## config.mk

```make
export PLATFORM = ihp-sg13g2
export DESIGN_NAME = mem_arbiter
export DESIGN_NICKNAME = d
export VERILOG_FILES = /design/src/rtl/mem_arb_pkg.sv /design/src/rtl/mem_arbiter.sv
export SDC_FILE = /design/constraint.sdc
export NUM_CORES = 1
export LEC_CHECK = 0
export BUFFER_PORTS_ARGS = -buffer_cell sg13g2_buf_2
export CORE_MARGIN = 20
export CORE_UTILIZATION = 38
export DETAILED_ROUTE_END_ITERATION = 6
export PLACE_DENSITY_LB_ADDON = 0.25
export SLEW_MARGIN = 20
export SYNTH_ARGS = -nofsm -noshare
export SYNTH_HDL_FRONTEND = slang
export SYNTH_SLANG_ARGS = --single-unit
```

## constraint.sdc

```tcl
create_clock -name CLK -period 2.1 [get_ports CLK]
set_input_delay 0.315 -clock CLK [delete_from_list [all_inputs] [get_ports CLK]]
set_output_delay 0.315 -clock CLK [all_outputs]
set_load 0.05 [all_outputs]
```

## src/rtl/mem_arb_pkg.sv

```systemverilog
// Shared types and default sizes for the two-port memory arbiter.
package mem_arb_pkg;

  // Port identifiers: P0 is the CPU, P1 is the loader/debug port.
  typedef enum logic {
    P0 = 1'b0,
    P1 = 1'b1
  } port_t;

  localparam int AW_DEF       = 16;
  localparam int DW_DEF       = 16;
  localparam int MAX_HOLD_DEF = 8;

endpackage

```

## src/rtl/mem_arbiter.sv

```systemverilog
// Two-port memory arbiter: combinational grant with lock/round-robin
// priority, a bounded lock hold so neither port starves, and a one-cycle
// rvalid pipeline matching the memory's registered read latency.
module mem_arbiter
  import mem_arb_pkg::*;
#(
  parameter int AW       = AW_DEF,
  parameter int DW       = DW_DEF,
  parameter int MAX_HOLD = MAX_HOLD_DEF
) (
  input  logic          CLK,
  input  logic          reset,
  input  logic          req0,
  input  logic          req1,
  input  logic          we0,
  input  logic          we1,
  input  logic          lock0,
  input  logic          lock1,
  input  logic [AW-1:0] addr0,
  input  logic [AW-1:0] addr1,
  input  logic [DW-1:0] wdata0,
  input  logic [DW-1:0] wdata1,
  output logic          gnt0,
  output logic          gnt1,
  output logic          rvalid0,
  output logic          rvalid1,
  output logic [DW-1:0] rdata0,
  output logic [DW-1:0] rdata1,
  output logic          MemRead,
  output logic          MemWrite,
  output logic [AW-1:0] ADDR,
  output logic [DW-1:0] Data_in,
  input  logic [DW-1:0] Data_out
);

  localparam int HW = (MAX_HOLD > 2) ? $clog2(MAX_HOLD) : 1;
  localparam logic [HW-1:0] HOLD_TOP = HW'(MAX_HOLD - 1);

  // Hold counter increment that sticks at the top value.
  function automatic logic [HW-1:0] sat_inc(input logic [HW-1:0] v);
    return (v == HOLD_TOP) ? v : v + 1'b1;
  endfunction

  port_t          last;
  port_t          prev_owner;
  logic           lock_q;
  logic [HW-1:0]  hold_cnt;
  logic           vld0_p1;
  logic           vld1_p1;

  port_t          sel;
  logic           any_gnt;
  logic           sel_lock;
  logic           own_req;
  logic           oth_req;
  logic           keep;

  // Grant decision: locked owner first, then lone requester, then round-robin.
  always_comb begin
    sel      = P0;
    any_gnt  = 1'b0;
    own_req  = (prev_owner == P0) ? req0 : req1;
    oth_req  = (prev_owner == P0) ? req1 : req0;
    keep     = lock_q && own_req && ((hold_cnt < HOLD_TOP) || !oth_req);
    if (!reset) begin
      any_gnt = 1'b0;
    end else if (keep) begin
      sel     = prev_owner;
      any_gnt = 1'b1;
    end else if (req0 && req1) begin
      sel     = (last == P0) ? P1 : P0;
      any_gnt = 1'b1;
    end else if (req0) begin
      sel     = P0;
      any_gnt = 1'b1;
    end else if (req1) begin
      sel     = P1;
      any_gnt = 1'b1;
    end
    sel_lock = (sel == P0) ? lock0 : lock1;
  end

  assign gnt0     = any_gnt && (sel == P0);
  assign gnt1     = any_gnt && (sel == P1);
  assign MemWrite = (gnt0 && we0) || (gnt1 && we1);
  assign MemRead  = (gnt0 && !we0) || (gnt1 && !we1);
  assign ADDR     = gnt0 ? addr0  : (gnt1 ? addr1  : '0);
  assign Data_in  = gnt0 ? wdata0 : (gnt1 ? wdata1 : '0);

  // Read data comes straight from memory; rvalid alone marks ownership.
  assign rdata0  = Data_out;
  assign rdata1  = Data_out;
  assign rvalid0 = vld0_p1;
  assign rvalid1 = vld1_p1;

  // Arbitration history and the read-return pipeline stage (p0 -> p1).
  always_ff @(posedge CLK or negedge reset) begin
    if (!reset) begin
      last       <= P1;
      prev_owner <= P1;
      lock_q     <= 1'b0;
      hold_cnt   <= '0;
      vld0_p1    <= 1'b0;
      vld1_p1    <= 1'b0;
    end else begin
      vld0_p1 <= gnt0 && !we0;
      vld1_p1 <= gnt1 && !we1;
      lock_q  <= any_gnt && sel_lock;
      if (any_gnt) begin
        last       <= sel;
        prev_owner <= sel;
      end
      if (any_gnt && lock_q && (sel == prev_owner) && sel_lock)
        hold_cnt <= sat_inc(hold_cnt);
      else
        hold_cnt <= '0;
    end
  end

endmodule

```

==> metrics.md, run 1 <==
| Metric | Value |
|---|---|
| CP max stage cell | dfrbpq_1 |
| Max Buffers Root-to-Sink | 2 |
| Status | completed |
| Fin area | approximately 2700 µm² |
| Delay-heaviest family, CP | buffers and inverters |
| Syn_nets | roughly 240 |
| Max-Cap Viols | 0 |
| Clock root cell | buf_4 |
| First DRT Iteration DRCs | 33 |
| Tap cells | 0 |
| Hold Path Origin | we1 |
| Number of antenna cells inserted | 0 |
| Critical Path Sink Type | output port |
| Final setup vio count | 0 |
| Critical path depth | 7 |
| Hold Vio Cnt, Final | 0 |
| Post-CTS Setup Bufs | 0 |
| Synth warnings | 1 |
| Static leakage | approximately 150 nW |
| CORE AREA | just under 5000 µm² |
| # rows | 18 |
| First-pass detailed-route iteration total | 4 |
| Arr. time, crit path | between 1.5 and 2 ns |
| Compound-Gate Fraction of Synth Area | ~4.4% |
| First-pass GRT wire length | a little over 9 mm |
| Mean post-synth cell area | ~13 µm² |
| Grt ovf | 0 |
| Startpoint types | flip-flop |
| FMAX | 0.548 GHz |
| RSZ-0062 raised after global routing | false |
| Die area | around 12,000 µm² |
| Largest family of logic cells by synthesized area | multiplexers |
| I/O pin cnt | around 160 |
| # fillers | 280 |
| Nets@finish | roughly 320 |
| H-tree levels | 1 |
| Post-synthesis mux area share | between 30% and 40% |
| Initial Util | 39.8% |
| P&R area growth vs syn | 43.3% |
| Simple-gate portion of the synthesized area | 25.5% |
| Power Dens Cells | ~210 nW/µm² |
| Final min period | between 1.5 and 2 ns |
| Vias | about 1,200 |
| Placer Congestion | about 0.61 |
| Max-slew violation count | 0 |
| Critical path's largest stage delay | between 0.2 and 0.25 ns |
| Antenna viol nets, final | 0 |
| Distinct cells, synth | 21 |
| Via density | between 5 and 6 |
| Layout cell share with drive strength beyond 1 | around half |
| Final Core Density | a little under three fifths |
| Reg2Reg Setup Slack | 0.89 ns |
| Placed cell area | 2690 µm² |
| Worst r2r src | hold_cnt[0]$_DFFE_PN0P_ |
| DRC Markers | 0 |
| # hold bufs at CTS | 0 |
| DPL Wire Length | roughly 5.5 mm |
| Most frequent cells in the layout | buf_2, mux2_1, and2_1 |
| Worst reg-to-reg path cell count | 5 |
| CTS clock-pin slew for the worst setup and hold paths | around 0.040 ns |
| TritonCTS clock tree | built |
| Least-Margin Pin Slew | roughly 0.35 ns |
| Vias in the first global route | 1,275 |
| Critical Path RT | 1.78 ns |
| PortBufs | roughly 110 |
| Antenna violations before repair | 0 |
| Largest net degree at the start of global routing | 9 |
| Wire per inst | approximately 26 µm |
| Buf/Inv on CP | 3 |
| Hold Path Class | input pin to flip-flop |
| Post-route clock period utilization | 87.0% |
| Routed WL | slightly above 6 mm |
| Slew headroom | between 80% and 90% |
| Max-fanout violation count | 0 |
| Gate Count Post-Synth | 148 |
| Worst-Skew Late Latency | approximately 0.16 ns |
| Seq/Total Area, Yosys | ~18% |
| Hold path cells | 2 |
| Hold Path Sink | rvalid1$_DFF_PN0_ |
| Post-route setup TNS | 0 ns |
| Clk sinks | 7 |
| GRT Total Usage | 6.86% |
| Critical path, cell by cell | and3_2 > mux2_1 > nor2_2 > buf_1 > buf_2 > mux2_1 > buf_2 |
| Die width | 111 µm |
| #FFs+latches synth | 7 |
| Clock buffers created by TritonCTS | 3 |
| Xor/xnor share of the synthesized area | 0% |
| Crit Reg-Reg Endpoint | lock_q$_DFF_PN0_ |
| Critical path type | flip-flop to output port |
| Clock Skews | around 0.003 ns |
| Die Y | around 110 µm |
| CP startpoint | hold_cnt[0]$_DFFE_PN0P_ |
| Most common cell after layout, fill and taps aside | buf_2 |
| # resized after CTS | 0 |
| VDD IR max | about 0.0012 V |
| CP max FO | 8 |
| Mapped Area | roughly 1900 µm² |
## worst reg2reg max path: stages (launching register included)
cell	delay (ns)
dfrbpq_1	0.22
and3_2	0.18
mux2_1	0.18
nor2_2	0.14
buf_1	0.19
mux2_1	0.19
## cell families after synthesis
kind of cell | count (synthesis)
AOI/OAI and AO/OA | 9
buffers and inverters | 43
DFF | 7
muxes | 36
and+or+nand+nor | 53
## stage by stage
stage / hold slack, ns / cells / power, mW / worst slack (ns)
5_1_grt: 0.294 / 234 / 0.597 / 0.159
4_1_cts: 0.291 / 234 / 0.575 / 0.250
6_report: 0.293 / 234 / 0.572 / 0.274
3_3_place_gp: 0.300 / 230 / 0.485 / 0.420
3_5_place_dp: 0.305 / 230 / 0.486 / 0.384
2_1_floorplan: 0.278 / 148 / 0.448 / 0.669
## power by group
part | switching, mW | total [mW] | internal (mW)
Clock | 0.0346 | 0.0883 | 0.0536
Combinational | 0.167 | 0.293 | 0.126
Sequential | 0.00299 | 0.190 | 0.187
Total | 0.205 | 0.572 | 0.367
## worst max path at each step
stage            endpoint
6_report       Data_in[2]
5_1_grt        Data_in[4]
4_1_cts        Data_in[3]
3_5_place_dp   Data_in[3]
3_3_place_gp   Data_in[4]
2_1_floorplan  Data_in[3]
## state kept, by name (all words and copies together) (netlist names)
name	count
prev_owner	1
rvalid1	1
lock_q	1
rvalid0	1
hold_cnt	3
## cell type report
type,instances,area [µm²],area share [%]
clock buffers,3,43.5,1.59
clock inverters,1,5.44,0.199
inverters,3,16.3,0.596
multi-input cells,98,1220,44.7
flip-flops and latches,7,343,12.5
repair buffers,122,1100,40.4
## routing by layer
metal / vias to the layer above / global-route usage (%) / wire length [µm]
Metal5: - / 0 / 0
Metal4: 0 / 0.316 / 41
Metal3: 20 / 10.6 / 2620
Metal2: 522 / 17.5 / 3460
Metal1: 635 / - / -
## synth_stat cells
cell type  number  area (µm²)
buf_2           2        18.1
and3_1          1        12.7
o21ai_1         5        45.4
buf_1          36         261
nor3_1          1        9.07
inv_1           3        16.3
and2_1         35         318
a21oi_1         3        27.2
nand2_1         1        7.26
nor2b_1         3        27.2
nand2b_1        1        9.07
nand3b_1        1        12.7
and4_1          1        14.5
and3_2          1        12.7
nor2_2          1        10.9
mux2_1         36         653
dfrbpq_1        7         343
a22oi_1         1        10.8
buf_8           2        47.2
nor2_1          6        43.5
nand4_1         1        10.9
Power figures use the tool's default switching activity.
==> run 2, diff against run 1 <==
HOLD_SLACK_MARGIN = 0.05   (was not set)
clock period = 2.3 ns   (was 2.1 ns; I/O delays follow)
==> run 2 against run 1 <==
Compared with the run above: via count is 1.1% lower; clock power is 11% lower; critical path depth did not move; power fell by 9.2%; clock skew down 0.0020 ns; register-to-register slack better by 0.17 ns; sequential share of layout area rose by 0.067 points; non-clock buffer count fell by 2; final cell count fell by 0.85%; sequential power decreased by 8%; count of clock-buffer cells in the layout stayed put; largest cell class unchanged; largest power group unchanged.
==> metrics.md, run 2 (synthesized netlist as in run 1, its figures left out) <==
| Metric | Value |
|---|---|
| Status | completed |
| Reg2Reg Setup Slack | 1.06 ns (+0.17 ns) |
| First-pass GRT wire length | 8.99 mm (-0.79%) |
| Hold Path Origin | hold_cnt[2]$_DFFE_PN0P_ |
| Number of antenna cells inserted | 0 (unchanged) |
| # fillers | 290 (+3.6%) |
| CP startpoint | hold_cnt[1]$_DFFE_PN0P_ |
| Power Dens Cells | 191 nW/µm² (-8.7%) |
| Post-CTS Setup Bufs | 0 (unchanged) |
| Most common cell after layout, fill and taps aside | buf_2 |
| Least-Margin Pin Slew | 0.308 ns (-0.0428 ns) |
| Hold path cells | 2 (unchanged) |
| Critical Path Sink Type | output port |
| Worst r2r src | hold_cnt[1]$_DFFE_PN0P_ |
| DPL Wire Length | 5.49 mm (+0.20%) |
| Clock buffers created by TritonCTS | 3 (unchanged) |
| Tap cells | 0 (unchanged) |
| Crit Reg-Reg Endpoint | rvalid0$_DFF_PN0_ |
| Final setup vio count | 0 (unchanged) |
| Initial Util | 39.8% (unchanged) |
| GRT Total Usage | 6.85% (-0.0085 points) |
| Static leakage | 147 nW (-1.2%) |
| # hold bufs at CTS | 0 (unchanged) |
| RSZ-0062 raised after global routing | false |
| Largest net degree at the start of global routing | 9 (unchanged) |
| Sequential Area | 343 µm² (unchanged) |
| CP max FO | 8 (unchanged) |
| Max FFs per register | 3 (unchanged) |
| Die width | 111 µm (unchanged) |
| CTS clock-pin slew for the worst setup and hold paths | 0.03 ns (about the same) |
| Placer Congestion | 0.615 (+0.13%) |
| Fin worst setup slack | 0.378 ns (+0.104 ns) |
| I/O pin cnt | 158 (unchanged) |
| Vias | 1,164 (-1.1%) |
| Critical Path RT | 1.96 ns (+0.18 ns) |
| Max-Cap Viols | 0 (unchanged) |
| Max Buffers Root-to-Sink | 2 (unchanged) |
| FMAX | between 0.5 and 0.6 GHz |
| Post-route clock period utilization | a little over four fifths |
| Grt ovf | 0 (unchanged) |
| Antenna viol nets, final | 0 (unchanged) |
| CORE AREA | 4800 µm² (unchanged) |
| Reg with most FFs | hold_cnt |
| Hold Path Class | flip-flop to flip-flop |
| Clock root cell | buf_4 |
| Multi-input gate area | 1220 µm² (unchanged) |
| Hold WS | 0.308 ns (+0.0153 ns) |
| Fin area | 2720 µm² (-0.53%) |
| Hold Path Sink | hold_cnt[2]$_DFFE_PN0P_ |
| Die Y | 111 µm (unchanged) |
| Critical path type | flip-flop to output port |
| Worst-Skew Late Latency | 0.16 ns (about the same) |
| P&R area growth vs syn | 42.5% |
| Clock Skews | 0.00103 ns (-0.00198 ns) |
| Antenna violations before repair | 0 (unchanged) |
| TritonCTS clock tree | built |
| Place WS | 0.467 ns (+0.0830 ns) |
| Clk sinks | 7 (unchanged) |
| H-tree levels | 1 (unchanged) |
| Max-fanout violation count | 0 (unchanged) |
| Max-slew violation count | 0 (unchanged) |
| Arr. time, crit path | 1.58 ns (+0.07 ns) |
| Die area | 12,300 µm² (unchanged) |
| PortBufs | 109 (unchanged) |
| Hold Vio Cnt, Final | 0 (unchanged) |
| Nets@finish | 321 (-0.62%) |
| # resized after CTS | 0 (unchanged) |
| Most frequent cells in the layout | buf_2, mux2_1, and2_1 |
| Vias in the first global route | 1,289 (+1.1%) |
| First-pass detailed-route iteration total | 4 (unchanged) |
| Wire per inst | 26.5 µm (+1.4%) |
| Post-route setup TNS | 0 ns (unchanged) |
| Worst reg-to-reg path cell count | 6 (+1) |
| Routed WL | 6.15 mm (+0.49%) |
| Startpoint types | flip-flop |
| # rows | 18 (unchanged) |
| Layout cell share with drive strength beyond 1 | 50.9% (+0.43 points) |
| Final min period | about 1.9 ns |
| VDD IR max | 0.000755 V (-36%) |
| Placed cell area | 2670 µm² (-0.54%) |
| DRC Markers | 0 (unchanged) |
| Slew headroom | 87.7% (+1.7 points) |
| Via density | 5.02 (-0.25%) |
| First DRT Iteration DRCs | 44 (+33%) |
[run 2: cell types whose count changed in the layout (fill, tap and decap cells not counted), sizes merged]
cell,before,now
buf,125,123
[run 2: routing by layer]
metal   routed length, µm  vias to the layer above  global-route usage, %
Metal3               2570                       22                   10.5
Metal5                  0                        -                      0
Metal4                 73                        0                  0.316
Metal1                  -                      632                      -
Metal2               3510                      510                   17.5
[run 2: worst max path at each step]
| stage | to | slack, ns | depth (start not counted) |
|---|---|---|---|
| 2_1_floorplan | gnt0 | 0.81 | 6 |
| 3_3_place_gp | ADDR[6] | 0.49 | 8 |
| 3_5_place_dp | Data_in[11] | 0.47 | 8 |
| 4_1_cts | Data_in[11] | 0.37 | 7 |
| 5_1_grt | Data_in[11] | 0.29 | 7 |
| 6_report | Data_in[11] | 0.38 | 7 |
[run 2: area by class of cell]
type	count	share of cell area, %
clock inverters	1	0.200
flip-flops and latches	7	12.6
clock buffers	3	1.60
repair buffers	120	40.0
multi-input cells	98	45.0
inverters	3	0.600
[run 2: power by group]
group | switching [mW] | internal, mW
clock | 0.0295 | 0.0489
sequential | 0.00282 | 0.171
combinational | 0.152 | 0.115
[run 2: per-stage QoR]
step           util, %  power, mW  cells
6_report          56.7      0.519    232
5_1_grt           56.7      0.542    232
4_1_cts           56.7      0.522    232
3_5_place_dp      55.7      0.443    228
3_3_place_gp      55.7      0.442    228
2_1_floorplan        -      0.409    148
[run 2: worst max-delay path: stages (launching register included)]
cell and delay [ns]:
dfrbpq_1 0.22, and3_2 0.19, mux2_1 0.19, nor2_2 0.20, buf_8 0.14, buf_2 0.14, mux2_1 0.19, buf_2 0.14
==> run 3, diff against run 2 <==
CORE_UTILIZATION = 35   (was 38)
clock period = 1.8 ns   (was 2.3 ns; I/O delays follow)
==> run 3 against run 2 <==
Compared with the run above: critical path depth is 1 lower; setup slack lost 0.28 ns; count of clock-buffer cells in the layout unchanged; clock power is 27% higher; clock skew is essentially flat; final cell count is 2.2% higher; largest cell class unchanged; largest power group unchanged.
==> metrics.md, run 3 (synthesized netlist as in run 1, its figures left out) <==
| Metric | Value |
|---|---|
| Slew headroom | 91.7% (+4.0 points) |
| CORE AREA | 5000 µm² (+4.1%) |
| FMAX | between 0.5 and 0.6 GHz |
| Grt ovf | 0 (unchanged) |
| First-pass GRT wire length | 9.58 mm (+6.7%) |
| Least-Margin Pin Slew | 0.208 ns (-0.0996 ns) |
| Status | completed |
| First DRT Iteration DRCs | 24 (-45%) |
| Most common cell after layout, fill and taps aside | buf_2 |
| Max Buffers Root-to-Sink | 2 (unchanged) |
| I/O pin cnt | 158 (unchanged) |
| Die area | 13,000 µm² (+5.4%) |
| CP max FO | 7 (-1) |
| PortBufs | 109 (unchanged) |
| DPL Wire Length | 5.91 mm (+7.7%) |
| Routed WL | 6.55 mm (+6.5%) |
| Static leakage | 158 nW (+7.7%) |
| Nets@finish | 326 (+1.6%) |
| Post-CTS Setup Bufs | 0 (unchanged) |
| Vias | 1,185 (+1.8%) |
| Power Dens Cells | 242 nW/µm² (+27%) |
| # hold bufs at CTS | 0 (unchanged) |
| Hold WS | 0.249 ns (-0.0591 ns) |
| Number of antenna cells inserted | 0 (unchanged) |
| Max FFs per register | 3 (unchanged) |
| Via density | 5.00 (-0.34%) |
| Critical Path Sink Type | output port |
| Vias in the first global route | 1,289 (unchanged) |
| Placer Congestion | 0.645 (+4.8%) |
| Post-route clock period utilization | between 90% and 100% |
| First-pass detailed-route iteration total | 4 (unchanged) |
| Final setup vio count | 0 (unchanged) |
| Clock root cell | buf_4 |
| VDD IR max | 0.00100 V (+33%) |
| Clock Skews | 0.00147 ns (+0.000434 ns) |
| Startpoint types | flip-flop |
| Max-slew violation count | 0 (unchanged) |
| Hold Path Class | input pin to flip-flop |
| Post-route setup TNS | 0 ns (unchanged) |
| P&R area growth vs syn | 43.5% |
| Layout cell share with drive strength beyond 1 | 48.9% (-1.9 points) |
| RSZ-0062 raised after global routing | false |
| Final min period | 1.70 ns |
| # resized after CTS | 0 (unchanged) |
| Reg with most FFs | hold_cnt |
| CTS clock-pin slew for the worst setup and hold paths | 0.03 ns (about the same) |
| Most frequent cells in the layout | buf_2, mux2_1, and2_1 |
| H-tree levels | 1 (unchanged) |
| Arr. time, crit path | 1.43 ns (-0.15 ns) |
| Hold path cells | 2 (unchanged) |
| Worst-Skew Late Latency | 0.16 ns (about the same) |
| GRT Total Usage | 7.05% (+0.20 points) |
| Hold Vio Cnt, Final | 0 (unchanged) |
| Initial Util | 38.2% (-1.6 points) |
| Antenna violations before repair | 0 (unchanged) |
| # rows | 18 (unchanged) |
| Largest net degree at the start of global routing | 9 (unchanged) |
| Max-fanout violation count | 0 (unchanged) |
| Tap cells | 0 (unchanged) |
| Critical Path RT | 1.53 ns (-0.43 ns) |
| Worst reg-to-reg path cell count | 5 (-1) |
| Die Y | 114 µm (+2.7%) |
| Max-Cap Viols | 0 (unchanged) |
| DRC Markers | 0 (unchanged) |
| TritonCTS clock tree | built |
| Antenna viol nets, final | 0 (unchanged) |
| Die width | 114 µm (+2.7%) |
| Power, Total | 664 µW (+28%) |
| Clk sinks | 7 (unchanged) |
| Critical path type | flip-flop to output port |
| Clock buffers created by TritonCTS | 3 (unchanged) |
| Wire per inst | 27.7 µm (+4.3%) |
[run 3: cell count changes in the layout (fill, tap and decap cells not counted), sizes merged]
| cell | previous run | this run |
|---|---|---|
| buf | 123 | 128 |
[run 3: worst paths after layout]
path	start	endpoint	slack, ns
max	hold_cnt[1]$_DFFE_PN0P_	ADDR[13]	0.1
min	we1	rvalid1$_DFF_PN0_	0.25
max reg2reg	hold_cnt[1]$_DFFE_PN0P_	lock_q$_DFF_PN0_	0.66
min reg2reg	hold_cnt[2]$_DFFE_PN0P_	hold_cnt[2]$_DFFE_PN0P_	0.31
max in group asynchronous	reset	hold_cnt[2]$_DFFE_PN0P_	1.24
min in group asynchronous	reset	rvalid0$_DFF_PN0_	0.29
[run 3: metal layers]
metal	wire, µm	global-route usage, %	vias to the layer above
Metal1	-	-	639
Metal2	3530	17.7	525
Metal3	2990	11.1	21
Metal4	43	0.226	0
Metal5	0	0	-
[run 3: worst max-delay path, stage by stage, from the launching register on]
cell and delay [ns]:
dfrbpq_1 0.22, and3_2 0.18, mux2_1 0.19, nor2_2 0.13, buf_1 0.20, mux2_1 0.21, buf_2 0.14
[run 3: final cells by class]
type / count / area, µm²
clock inverter: 1 / 5.44
timing repair buffer: 125 / 1110
multi-input combinational: 98 / 1220
inverter: 3 / 16.3
sequential: 7 / 343
fill: 302 / 2260
clock buffer: 3 / 43.5
[run 3: stage by stage]
stage               instance area [µm²]  utilization, %  instances  setup WS [ns]
global route                       2740            54.9        237         0.0234
finish                             2740            54.9        237         0.0968
detailed placement                 2690            53.8        233          0.244
CTS                                2740            54.8        237         0.0644
floorplan                          1910               -        148          0.414
global placement                   2690            53.8        233          0.281
[run 3: report_power, final]
part           switching (mW)  internal (mW)  total, mW
Sequential            0.00346          0.219      0.222
Clock                  0.0378         0.0625      0.100
Combinational           0.196          0.146      0.342
